`src/rtl/spi_master_arbiter.sv`:
```
// Round-robin SPI master: shares one bus among NUM_REQ requesters, one slave select each,
// shifts a DATA_WIDTH word MSB-first and captures the MISO word in the same transfer.
module spi_master_arbiter #(
    parameter int   DATA_WIDTH = 8,
    parameter int   NUM_REQ    = 4,
    parameter int   CLK_DIV    = 4,
    parameter logic CPOL       = 1'b0,
    parameter logic CPHA       = 1'b0,
    parameter int   SS_SETUP   = 2,
    parameter int   SS_HOLD    = 2
) (
    input  logic                          clk_m,
    input  logic                          rst,
    input  logic [NUM_REQ-1:0]            req,
    input  logic [NUM_REQ*DATA_WIDTH-1:0] req_data,
    output logic [NUM_REQ-1:0]            grant,
    output logic                          done,
    output logic [DATA_WIDTH-1:0]         rx_data,
    output logic                          sclk,
    output logic [NUM_REQ-1:0]            ss,
    output logic                          mosi,
    input  logic                          miso
);
    localparam int PTR_W   = (NUM_REQ > 1) ? $clog2(NUM_REQ) : 1;
    localparam int DIV_W   = (CLK_DIV > 1) ? $clog2(CLK_DIV) : 1;
    localparam int EDGE_W  = $clog2(2*DATA_WIDTH) + 1;
    localparam int CNT_MAX = (SS_SETUP > SS_HOLD) ? SS_SETUP : SS_HOLD;
    localparam int CNT_W   = $clog2(CNT_MAX + 1);
    localparam logic [EDGE_W-1:0] LAST_EDGE = EDGE_W'(2*DATA_WIDTH);

    typedef enum logic [2:0] {IDLE, SETUP, XFER, HOLD, GAP} state_t;

    state_t                             state;
    logic [PTR_W-1:0]                   ptr;
    logic [CNT_W-1:0]                   cnt;
    logic [DIV_W-1:0]                   div_cnt;
    logic [EDGE_W-1:0]                  edge_cnt;
    logic [DATA_WIDTH-1:0]              tx_sr;
    logic [DATA_WIDTH-1:0]              rx_sr;
    logic [NUM_REQ-1:0][DATA_WIDTH-1:0] req_words;

    logic                               sel_found;
    logic [PTR_W-1:0]                   sel_idx;
    logic [NUM_REQ-1:0]                 sel_oh;
    logic [EDGE_W-1:0]                  e_next;
    logic                               do_sample;
    logic                               do_shift;

    assign req_words = req_data;

    function automatic logic [PTR_W-1:0] wrap_idx(input int v);
        return PTR_W'((v >= NUM_REQ) ? v - NUM_REQ : v);
    endfunction

    // First set request at or after the pointer, wrapping around.
    always_comb begin
        sel_found = 1'b0;
        sel_idx   = ptr;
        for (int k = 0; k < NUM_REQ; k++) begin
            if (!sel_found && req[wrap_idx(int'(ptr) + k)]) begin
                sel_found = 1'b1;
                sel_idx   = wrap_idx(int'(ptr) + k);
            end
        end
    end

    assign sel_oh = NUM_REQ'(1) << sel_idx;

    // e_next is the number of the sclk edge produced at this divider wrap.
    assign e_next    = edge_cnt + 1'b1;
    assign do_sample = CPHA ? ~e_next[0] : e_next[0];
    assign do_shift  = CPHA ? (e_next[0] && e_next != EDGE_W'(1))
                            : (~e_next[0] && e_next != LAST_EDGE);

    always_ff @(posedge clk_m or posedge rst) begin
        if (rst) begin
            state    <= IDLE;
            ptr      <= '0;
            cnt      <= '0;
            div_cnt  <= '0;
            edge_cnt <= '0;
            tx_sr    <= '0;
            rx_sr    <= '0;
            grant    <= '0;
            done     <= 1'b0;
            rx_data  <= '0;
            sclk     <= CPOL;
            ss       <= '1;
            mosi     <= 1'b0;
        end else begin
            done <= 1'b0;
            case (state)
                IDLE: begin
                    if (sel_found) begin
                        tx_sr <= req_words[sel_idx];
                        mosi  <= req_words[sel_idx][DATA_WIDTH-1];
                        grant <= sel_oh;
                        ss    <= ~sel_oh;
                        ptr   <= (sel_idx == PTR_W'(NUM_REQ-1)) ? '0 : sel_idx + PTR_W'(1);
                        cnt   <= '0;
                        state <= SETUP;
                    end
                end
                SETUP: begin
                    if (cnt == CNT_W'(SS_SETUP-1)) begin
                        cnt      <= '0;
                        div_cnt  <= '0;
                        edge_cnt <= '0;
                        rx_sr    <= '0;
                        state    <= XFER;
                    end else begin
                        cnt <= cnt + 1'b1;
                    end
                end
                XFER: begin
                    if (div_cnt == DIV_W'(CLK_DIV-1)) begin
                        div_cnt  <= '0;
                        edge_cnt <= e_next;
                        if (e_next == LAST_EDGE) begin
                            sclk  <= CPOL;
                            cnt   <= '0;
                            state <= HOLD;
                        end else begin
                            sclk <= ~sclk;
                        end
                        if (do_sample)
                            rx_sr <= {rx_sr[DATA_WIDTH-2:0], miso};
                        if (do_shift) begin
                            tx_sr <= {tx_sr[DATA_WIDTH-2:0], 1'b0};
                            mosi  <= tx_sr[DATA_WIDTH-2];
                        end
                    end else begin
                        div_cnt <= div_cnt + 1'b1;
                    end
                end
                HOLD: begin
                    if (cnt == CNT_W'(SS_HOLD-1)) begin
                        ss      <= '1;
                        grant   <= '0;
                        rx_data <= rx_sr;
                        done    <= 1'b1;
                        mosi    <= 1'b0;
                        state   <= GAP;
                    end else begin
                        cnt <= cnt + 1'b1;
                    end
                end
                // One guaranteed deselect cycle before the next arbitration.
                GAP:     state <= IDLE;
                default: state <= IDLE;
            endcase
        end
    end
endmodule

```
`config.mk`:
```
export PLATFORM = asap7
export DESIGN_NAME = spi_master_arbiter
export DESIGN_NICKNAME = d
export VERILOG_FILES = /design/src/rtl/spi_master_arbiter.sv
export SDC_FILE = /design/constraint.sdc
export NUM_CORES = 1
export LEC_CHECK = 0
export BUFFER_PORTS_ARGS = -buffer_cell BUFx4_ASAP7_75t_R
export CAP_MARGIN = 25
export CORE_UTILIZATION = 35
export CORNER = TC
export DETAILED_ROUTE_END_ITERATION = 6
export PLACE_DENSITY = 0.62
export SLEW_MARGIN = 10
export SYNTH_ARGS = -nofsm -noshare
export SYNTH_HDL_FRONTEND = slang
export SYNTH_SLANG_ARGS = --single-unit
```
`constraint.sdc`:
```
# times in ps, capacitances in fF
create_clock -name clk_m -period 411 [get_ports clk_m]
set_input_delay 82.2 -clock clk_m [delete_from_list [all_inputs] [get_ports clk_m]]
set_output_delay 82.2 -clock clk_m [all_outputs]
set_load 3 [all_outputs]
```
==> results of run 1 <==
==> Yosys cell counts, drive strengths merged <==
cell       count
AO22           3
OR3            9
AO21          12
XNOR2          1
OA21          34
TIEHI          1
AOI22          1
DFFASRHQN     48
NOR2          10
OA22           1
OA31           7
OAI22          8
AO221          1
OAI21          4
OA211          8
OR2           14
BUF           16
AND3           2
AO32          12
AOI221         1
AND4           3
INV           43
AND5           3
OR4            8
NAND2         19
AOI21          2
NOR3           1
AND2          19
==> metrics by stage <==
step	util, %	hold WS, ps	setup WS [ps]	instance area [um^2]
detailed placement	44.3	60.6	53.2	50.1
CTS	45.2	44.4	75.4	51.1
global placement	44.3	59.9	55.2	50.1
global route	45.2	44.7	59.7	51.1
floorplan	-	57.6	106	42.9
finish	45.2	44.6	75.2	51.1
==> worst max-delay path by stage <==
stage                                 endpoint                  from
after global placement    tx_sr[0]$_DFFE_PP0P_                req[2]
after detailed placement      mosi$_DFFE_PP0P_                req[2]
final                         mosi$_DFFE_PP0P_  state[2]$_DFFE_PP0P_
after floorplan           tx_sr[2]$_DFFE_PP0P_                req[2]
after global routing          mosi$_DFFE_PP0P_    ptr[1]$_DFFE_PP0P_
after CTS                     mosi$_DFFE_PP0P_    ptr[1]$_DFFE_PP0P_
==> layout make-up <==
| type | count | area (um^2) | area share [%] |
|---|---|---|---|
| multi-input cells | 183 | 19.5 | 38.1 |
| flip-flops and latches | 48 | 18.2 | 35.6 |
| repair buffers | 61 | 6.17 | 12.1 |
| well taps | 78 | 2.27 | 4.45 |
| tie cells | 48 | 2.10 | 4.11 |
| inverters | 43 | 1.90 | 3.71 |
| clock buffers | 7 | 0.889 | 1.74 |
| clock inverters | 1 | 0.117 | 0.228 |
==> sequential cells by signal, summed over array words and instances, names as in the netlist, 2 cells and up <==
register	count
div_cnt	2
grant	4
state	3
cnt	2
rx_data	8
ptr	2
tx_sr	7
rx_sr	8
edge_cnt	5
ss	4
==> worst max-delay path: stages, from the launching register on <==
cell and delay (ps):
DFFASRHQNx1 93, NAND2x1 67, NOR2x1 46, OA21x2 30, OR3x1 34, AO32x1 32, OA22x2 26
==> power groups by stage <==
stage | Clock (mW) | Combinational (mW) | Sequential [mW]
floorplan | 0 | 0.381 | 0.232
finish | 0.0879 | 0.436 | 0.241
global route | 0.0933 | 0.458 | 0.245
CTS | 0.0900 | 0.439 | 0.242
global placement | 0 | 0.435 | 0.245
detailed placement | 0 | 0.438 | 0.246
==> layer usage <==
metal,vias to the layer above,routed length (um)
M5,0,18
M2,1614,302
M7,-,0
M1,1155,-
M4,22,84
M3,158,358
M6,0,0
==> cells by family after synthesis <==
kind of cell	after synthesis	synth area share, %
XOR/XNOR	1	0.393
buffers and inverters	59	7.71
AND/OR/NAND/NOR	88	19.6
AO/OA/AOI/OAI	94	27.6
other	1	0.107
flip-flops	48	44.5
==> metrics.md, run 1 <==
| Metric | Value |
|---|---|
| Most Crowded Layer GR | M2 |
| Startpoint Class | flop |
| Setup CP Type | reg -> reg |
| Diodes inserted | 0 |
| Crit Reg-Reg Endpoint | mosi$_DFFE_PP0P_ |
| Reg2reg start | state[2]$_DFFE_PP0P_ |
| Count of cell types in the netlist | 30 |
| Commonest non-fill, non-tap cell in the layout | BUFx4 |
| Gate Count Post-Synth | 291 |
| Grt ovf | 0 |
| M4 usage | 3.11% |
| Mapped cell area | 40.9 um^2 |
| Sw frac | 39.3% |
| Antenna-violating nets left | 0 |
| Initial Util | 36.1% |
| Yosys top cell by area | DFFASRHQNx1 |
| I/O pin total | 58 |
| Final Routed Wirelength | 764 um |
| Die X | 12.8 um |
| Post CTS Setup Buffer Count | 0 |
| Flops & latches, synth | 48 |
| Status | finished, final reports clean |
| Arrival time of the worst setup path | 389 ps |
| PostCTS Resize Cnt | 0 |
| Root Buffer | BUFx4 |
| Clk_skew | 5.15 ps |
| M2 GRT Util | 12.8% |
| CTS H-tree lvls | 2 |
| DR WL/cell | 1.63 um |
| Clock sinks | 48 |
| Max-slew headroom | 62.6% |
| Area contributors post-synth | DFFASRHQNx1, OA21x2, INVx1 |
| Crit path required time | 464 ps |
| CTS tree | done |
| Maxcap violations | 0 |
| Residual DRC | 0 |
| # setup viols final | 0 |
| Crit end category | flop |
| Commonest cells after routing, fill and taps aside | BUFx4, DFFASRHQNx1, TIEHIx1, INVx1, OA21x2 |
| Final nets | 429 |
| Total CTS buffers | 5 |
| Final period utilization | 81.7% |
| Fmax | 2980 MHz |
| TNS Setup | 0 ps |
| Endpoints failing hold | 0 |
| Worst Reg-to-Reg Cells | 6 |
| Tot GR Track Use | 5.79% |
| Hold-fix buffers at CTS | 0 |
| CP Max Fanout | 12 |
| Hold/Removal Path Class | in -> async |
| Avg Inst Size Synth | 0.140 um^2 |
| M3 Use GR | 11.1% |
| Core ar. | 113 um^2 |
| Via count | 2949 |
| Largest net degree at the start of global routing | 31 |
| Sw power | 0.300 mW |
| R2r setup slk | 75 ps |
| Area growth, synth to finish | 25.1% |
| Sequential share of power | 31.5% |
| Power Internal | 0.465 mW |
| Die ar. | 164 um^2 |
| Comb power frac | 57.0% |
| Lkg Pwr | 34.5 nW |
| Vias in the first global route | 2716 |
| DR iter-0 viols | 58 |
| Router iterations before antenna repair | 3 |
| Minimum period implied by the final worst setup slack | 336 ps |
| Share of the synthesized area in the top cell type | 44.5% |
| Power Dens Cells | 15000 nW/um^2 |
| First-pass GRT wire length | 1250 um |
| Clock slew at reported path FFs | 29 ps |
| Post-synthesis sequential area ratio | 44.5% |
| Chip height | 12.8 um |
| Filler Cells Inserted | 608 |
| CTS Buffer Depth | 2 |
| Clock power frac | 11.5% |
| Clock latency on the worst-skew pair | 59 ps |
| Placed insts | 461 |
| Port Buffers | 57 |
| Fin. max-slew vios | 0 |
| Power consumption | 0.765 mW |
| Vias per cell | 6.29 |
| RSZ-0062 raised after global routing | no |
| Site row count | 39 |
| Hpwl dp | 594 um |
| Ys Warns | 1 |
| Peak supply drop | 0.00527 V |
| Fin cells | 469 |
| Slew @ Worst Pin | 120 ps |
| Share of layout cells above drive strength 1 | 39.4% |
| GPL Wtd Cong | 0.543 |
No activity file was read; power rests on OpenSTA's default activity.
==> run 2, diff against run 1 <==
- ABC_AREA: default -> 1
- PLACE_DENSITY: 0.62 -> 0.63
- clock period: 411 -> 290 ps (I/O delays scaled with it)
==> metrics.md, run 2 <==
| Metric | Value |
|---|---|
| Router iterations before antenna repair | 3 |
| Initial Util | 36.2% |
| Root Buffer | BUFx4 |
| Minimum period implied by the final worst setup slack | 371 ps |
| Maxcap violations | 0 |
| Share of the synthesized area in the top cell type | 36.4% |
| Die ar. | 195 um^2 |
| Arrival time of the worst setup path | 412 ps |
| Total CTS buffers | 5 |
| Crit end category | flop |
| CTS Buffer Depth | 2 |
| Ys Warns | 1 |
| Ys async rst share | 100% |
| Endpoints failing hold | 0 |
| CTS tree | done |
| Residual DRC | 0 |
| Chip height | 13.9 um |
| Crit path required time | 331 ps |
| Area contributors post-synth | DFFASRHQNx1, OAI21x1, AOI21x1 |
| Mapped cell area | 50.0 um^2 |
| Diodes inserted | 0 |
| Most frequent cell after synthesis | INVx1 |
| DR WL/cell | 1.53 um |
| WHS Path Cells | 2 |
| Biggest regs | rx_data (8), rx_sr (8), tx_sr (7) |
| Worst Min Path Start | miso |
| TNS Setup | -1554 ps |
| Worst Reg-to-Reg Cells | 14 |
| Setup CP Type | reg -> reg |
| Clock sinks | 48 |
| R2r setup slk | -81 ps |
| Crit Reg-Reg Endpoint | grant[1]$_DFFE_PP0P_ |
| Avg Inst Size Synth | 0.136 um^2 |
| Reg2reg start | ptr[0]$_DFFE_PP0P_ |
| Min-Delay Endpoint | rx_sr[0]$_DFFE_PP0P_ |
| Commonest non-fill, non-tap cell in the layout | BUFx4 |
| Fin. max-slew vios | 0 |
| CP Max Fanout | 7 |
| I/O pin total | 58 |
| Max-slew headroom | 58.0% |
| Core ar. | 138 um^2 |
| Yosys top cell by area | DFFASRHQNx1 |
| Slew @ Worst Pin | 135 ps |
| Largest net degree at the start of global routing | 29 |
| Final nets | 585 |
| Via count | 3727 |
| DR iter-0 viols | 56 |
| Gate Count Post-Synth | 368 |
| Status | complete, but fails checks |
| Hold/Removal Path Class | in -> reg |
| Most instantiated cells after synthesis | INVx1, DFFASRHQNx1, AO21x1, OAI21x1, NOR2x1 |
| Port Buffers | 57 |
| Clock slew at reported path FFs | 26 ps |
| Count of cell types in the netlist | 35 |
| Final worst slack | -80.7 ps |
| Antenna-violating nets left | 0 |
| Vias per cell | 5.89 |
| Commonest cells after routing, fill and taps aside | BUFx4, BUFx3, INVx1, DFFASRHQNx1, TIEHIx1 |
| First-pass GRT wire length | 1670 um |
| Failing checks | setup timing |
| Clock latency on the worst-skew pair | 58 ps |
| Site row count | 43 |
| Ys flop type | DFFASRHQNx1 |
| Die X | 13.9 um |
| Final Routed Wirelength | 971 um |
| Tot GR Track Use | 6.51% |
| Area growth, synth to finish | 36.4% |
| CTS H-tree lvls | 2 |
| Hpwl dp | 803 um |
| Post-synthesis sequential area ratio | 36.4% |
| Flops & latches, synth | 48 |
| Grt ovf | 0 |
| Final period utilization | 128% |
| Startpoint Class | flop |
| Filler Cells Inserted | 753 |
| Vias in the first global route | 3568 |
| Fmax | 2700 MHz |
| Clk_skew | 3.75 ps |
| Share of layout cells above drive strength 1 | 36.2% |
| GPL Wtd Cong | 0.535 |
| RSZ-0062 raised after global routing | yes |
| # setup viols final | 22 |
run 2: cell types whose count changed in the layout (fill, tap and decap cells not counted), sizes merged, moves of 19 or more:
cell | previous run | this run
AO21 | 12 | 37
AOI21 | 2 | 30
BUF | 68 | 142
INV | 44 | 63
NOR2 | 10 | 38
OA21 | 34 | 4
OAI21 | 4 | 36
run 2: cell type report:
| class | count | area [um^2] | area share (%) |
|---|---|---|---|
| multi-input cells | 246 | 27.8 | 40.8 |
| flip-flops and latches | 48 | 18.2 | 26.7 |
| repair buffers | 135 | 13.7 | 20.1 |
| inverters | 62 | 2.96 | 4.34 |
| well taps | 86 | 2.51 | 3.68 |
| tie cells | 48 | 2.10 | 3.08 |
| clock buffers | 7 | 0.787 | 1.16 |
| clock inverters | 1 | 0.0729 | 0.107 |
run 2: worst max path at each step:
stage | start | end | depth (start not counted)
6_report | ptr[0]$_DFFE_PP0P_ | grant[1]$_DFFE_PP0P_ | 14
5_1_grt | ptr[0]$_DFFE_PP0P_ | grant[2]$_DFFE_PP0P_ | 12
4_1_cts | ptr[0]$_DFFE_PP0P_ | tx_sr[4]$_DFFE_PP0P_ | 14
3_5_place_dp | ptr[0]$_DFFE_PP0P_ | mosi$_DFFE_PP0P_ | 13
3_3_place_gp | ptr[0]$_DFFE_PP0P_ | mosi$_DFFE_PP0P_ | 13
2_1_floorplan | ptr[1]$_DFFE_PP0P_ | ptr[1]$_DFFE_PP0P_ | 12
run 2: worst max-delay path: stages, from the launching register on:
cell and delay, ps:
DFFASRHQNx1 77, BUFx3 34, INVx8 12, NAND2x2 10, AOI21x1 18, NOR2x2 24, INVx3 19, NOR3x2 19
NAND2x2 15, NOR2x1 16, INVx2 10, OAI21x1 21, BUFx3 28, OR3x1 32, AOI21x1 14
run 2: what timing repair did:
action,in CTS,in global routing
cloned,3,0
gates resized for setup,16,2
pin swaps,14,3
endpoints found under the setup margin,22,22
setup buffers,5,1
hold buffers,0,0
run 2: kinds of logic (layout without fill, tap and decap cells):
family	Yosys count	in the layout	synth area share (%)
other cells	1	48	0.0875
xor+xnor	3	3	0.992
simple gates	121	121	26.6
compound gates	122	122	26.7
flops	48	48	36.4
buf+inv	73	205	9.19
run 2: per-stage QoR:
stage | hold WS, ps | setup slack [ps] | std cells | util (%) | area, um^2
6_report | 28.5 | -80.7 | 633 | 49.4 | 68.2
5_1_grt | 25.2 | -93.3 | 633 | 49.4 | 68.2
4_1_cts | 26.5 | -77.5 | 632 | 49.3 | 68.0
3_5_place_dp | 57.8 | -89.5 | 616 | 47.7 | 65.8
3_3_place_gp | 57.7 | -89.8 | 616 | 47.7 | 65.8
2_1_floorplan | 54.9 | -79.9 | 415 | - | 52.3
run 2: per-layer routing:
layer / global-route usage (%) / vias to the layer above / wire [um]
M4: 2.23 / 20 / 80
M3: 12.2 / 153 / 452
M7: 0 / - / 0
M2: 16.0 / 2031 / 418
M1: - / 1523 / -
M6: 0 / 0 / 0
M5: 1.47 / 0 / 19
Power of run 2 is left out: the tool's default activity adds up to more than one toggle a clock period on the data nets, which glitch-free logic cannot reach.
==> run 3, diff against run 2 <==
==> constraint.sdc (replaced) <==
# times in ps, capacitances in fF
create_clock -name clk_m -period 290 [get_ports clk_m]
set_input_delay 14.5 -clock clk_m [delete_from_list [all_inputs] [get_ports clk_m]]
set_output_delay 14.5 -clock clk_m [all_outputs]
set_load 3 [all_outputs]
==> metrics.md, run 3 (synthesis results as in run 2) <==
| Metric | Value |
|---|---|
| Antenna-violating nets left | 0 |
| DR iter-0 viols | 60 |
| Hold/Removal Path Class | in -> reg |
| Failing checks | hold timing, setup timing |
| Commonest cells after routing, fill and taps aside | BUFx4, INVx1, BUFx3, DFFASRHQNx1, TIEHIx1 |
| TNS Setup | -1496 ps |
| Fmax | 2720 MHz |
| Core ar. | 138 um^2 |
| Chip height | 13.9 um |
| CP Max Fanout | 8 |
| Final hold slack | -0.294 ps |
| Tot GR Track Use | 6.49% |
| Vias in the first global route | 3691 |
| Maxcap violations | 0 |
| Clock slew at reported path FFs | 30 ps |
| Grt ovf | 0 |
| Crit path required time | 335 ps |
| Area growth, synth to finish | 37.0% |
| CP Cell Sequence | BUFx6f > INVx8 > NAND2x2 > AOI21x1 > NOR2x2 > INVx3 > NOR3x2 > NAND2x2 > NOR2x1 > INVx2 > OAI21x1 > BUFx6f > AOI21x1 > OAI21x1 > AOI21x1 |
| Total CTS buffers | 5 |
| Router iterations before antenna repair | 2 |
| Share of layout cells above drive strength 1 | 36.4% |
| Vias per cell | 5.89 |
| Clock latency on the worst-skew pair | 59 ps |
| Max-slew headroom | 48.2% |
| Biggest regs | rx_data (8), rx_sr (8), tx_sr (7) |
| CP max stage delay | 73 ps |
| Most common cell type on the critical path | AOI21x1 |
| CTS H-tree lvls | 2 |
| CP max stage cell | DFFASRHQNx1 |
| Startpoint Class | flop |
| Crit end category | flop |
| Die ar. | 195 um^2 |
| Final period utilization | 127% |
| First-pass GRT wire length | 1690 um |
| RSZ-0062 raised after global routing | yes |
| Via count | 3745 |
| Hpwl dp | 802 um |
| CTS tree | done |
| Final worst slack | -77.9 ps |
| Commonest non-fill, non-tap cell in the layout | BUFx4 |
| Placed cell areas | 65.6 um^2 |
| Residual DRC | 0 |
| Minimum period implied by the final worst setup slack | 368 ps |
| Port Buffers | 57 |
| Fin. max-slew vios | 0 |
| Clk_skew | 4.66 ps |
| Post-layout instance area | 68.5 um^2 |
| Root Buffer | BUFx4 |
| CTS Buffer Depth | 2 |
| GPL Wtd Cong | 0.536 |
| Slew @ Worst Pin | 166 ps |
| # setup viols final | 22 |
| Site row count | 43 |
| Diodes inserted | 0 |
| Initial Util | 36.2% |
| Endpoints failing hold | 1 |
| I/O pin total | 58 |
| Die X | 13.9 um |
| Setup CP Type | reg -> reg |
| Arrival time of the worst setup path | 413 ps |
| Largest net degree at the start of global routing | 37 |
| Clock sinks | 48 |
| Final nets | 588 |
| Status | complete, but fails checks |
| Final Routed Wirelength | 979 um |
| DR WL/cell | 1.54 um |
run 3: through the flow:
stage	hold slack, ps	util (%)	worst slack, ps	instances
floorplan	25.4	-	-79.9	415
global placement	50.3	47.5	-79.3	613
detailed placement	50.3	47.5	-82.5	613
CTS	0.358	49.6	-75.6	636
global route	0.420	49.6	-91.7	636
finish	-0.294	49.6	-77.9	636
run 3: final cells by class:
class,count,area (um^2)
tap,86,2.51
timing repair buffer,138,13.9
clock inverter,3,0.467
fill,741,69.5
inverter,62,2.96
tie,48,2.10
sequential,48,18.2
clock buffer,5,0.510
multi-input combinational,246,27.8
run 3: worst paths after layout:
| kind | from | end | slack [ps] | cells past startpoint |
|---|---|---|---|---|
| worst max register to register | ptr[0]$_DFFE_PP0P_ | mosi$_DFFE_PP0P_ | -78 | 15 |
| worst max-delay path | ptr[0]$_DFFE_PP0P_ | mosi$_DFFE_PP0P_ | -78 | 15 |
| worst min-delay path | req_data[9] | tx_sr[1]$_DFFE_PP0P_ | -0.3 | 5 |
| min in group asynchronous | rst | ptr[0]$_DFFE_PP0P_ | 14 | 3 |
| worst min register to register | ss[3]$_DFFE_PP1P_ | ss[3]$_DFFE_PP1P_ | 56 | 1 |
| max in group asynchronous | rst | tx_sr[6]$_DFFE_PP0P_ | 178 | 4 |
run 3: critical path, delay by kind of cell, from the launching register on:
kind,cells,cell delay [ps]
AO/OA/AOI/OAI,5,82
buffers and inverters,5,103
flip-flops,1,73
AND/OR/NAND/NOR,5,89
run 3: layer usage:
| metal | global-route usage (%) | vias up | wire (um) |
|---|---|---|---|
| M7 | 0 | - | 0 |
| M6 | 0 | 0 | 0 |
| M5 | 1.00 | 0 | 13 |
| M4 | 2.39 | 20 | 79 |
| M3 | 13.1 | 151 | 471 |
| M2 | 15.1 | 2046 | 415 |
| M1 | - | 1528 | - |
run 3: timing repair:
| action | CTS | global route |
|---|---|---|
| hold endpoints to repair | 13 | 0 |
| endpoints found under the setup margin | 22 | 23 |
| hold buffers | 9 | 0 |
| resized for setup | 14 | 1 |
| pin swaps | 14 | 8 |
| setup buffers | 4 | 0 |
| cloned | 2 | 0 |
Power of run 3 is left out for the same reason.
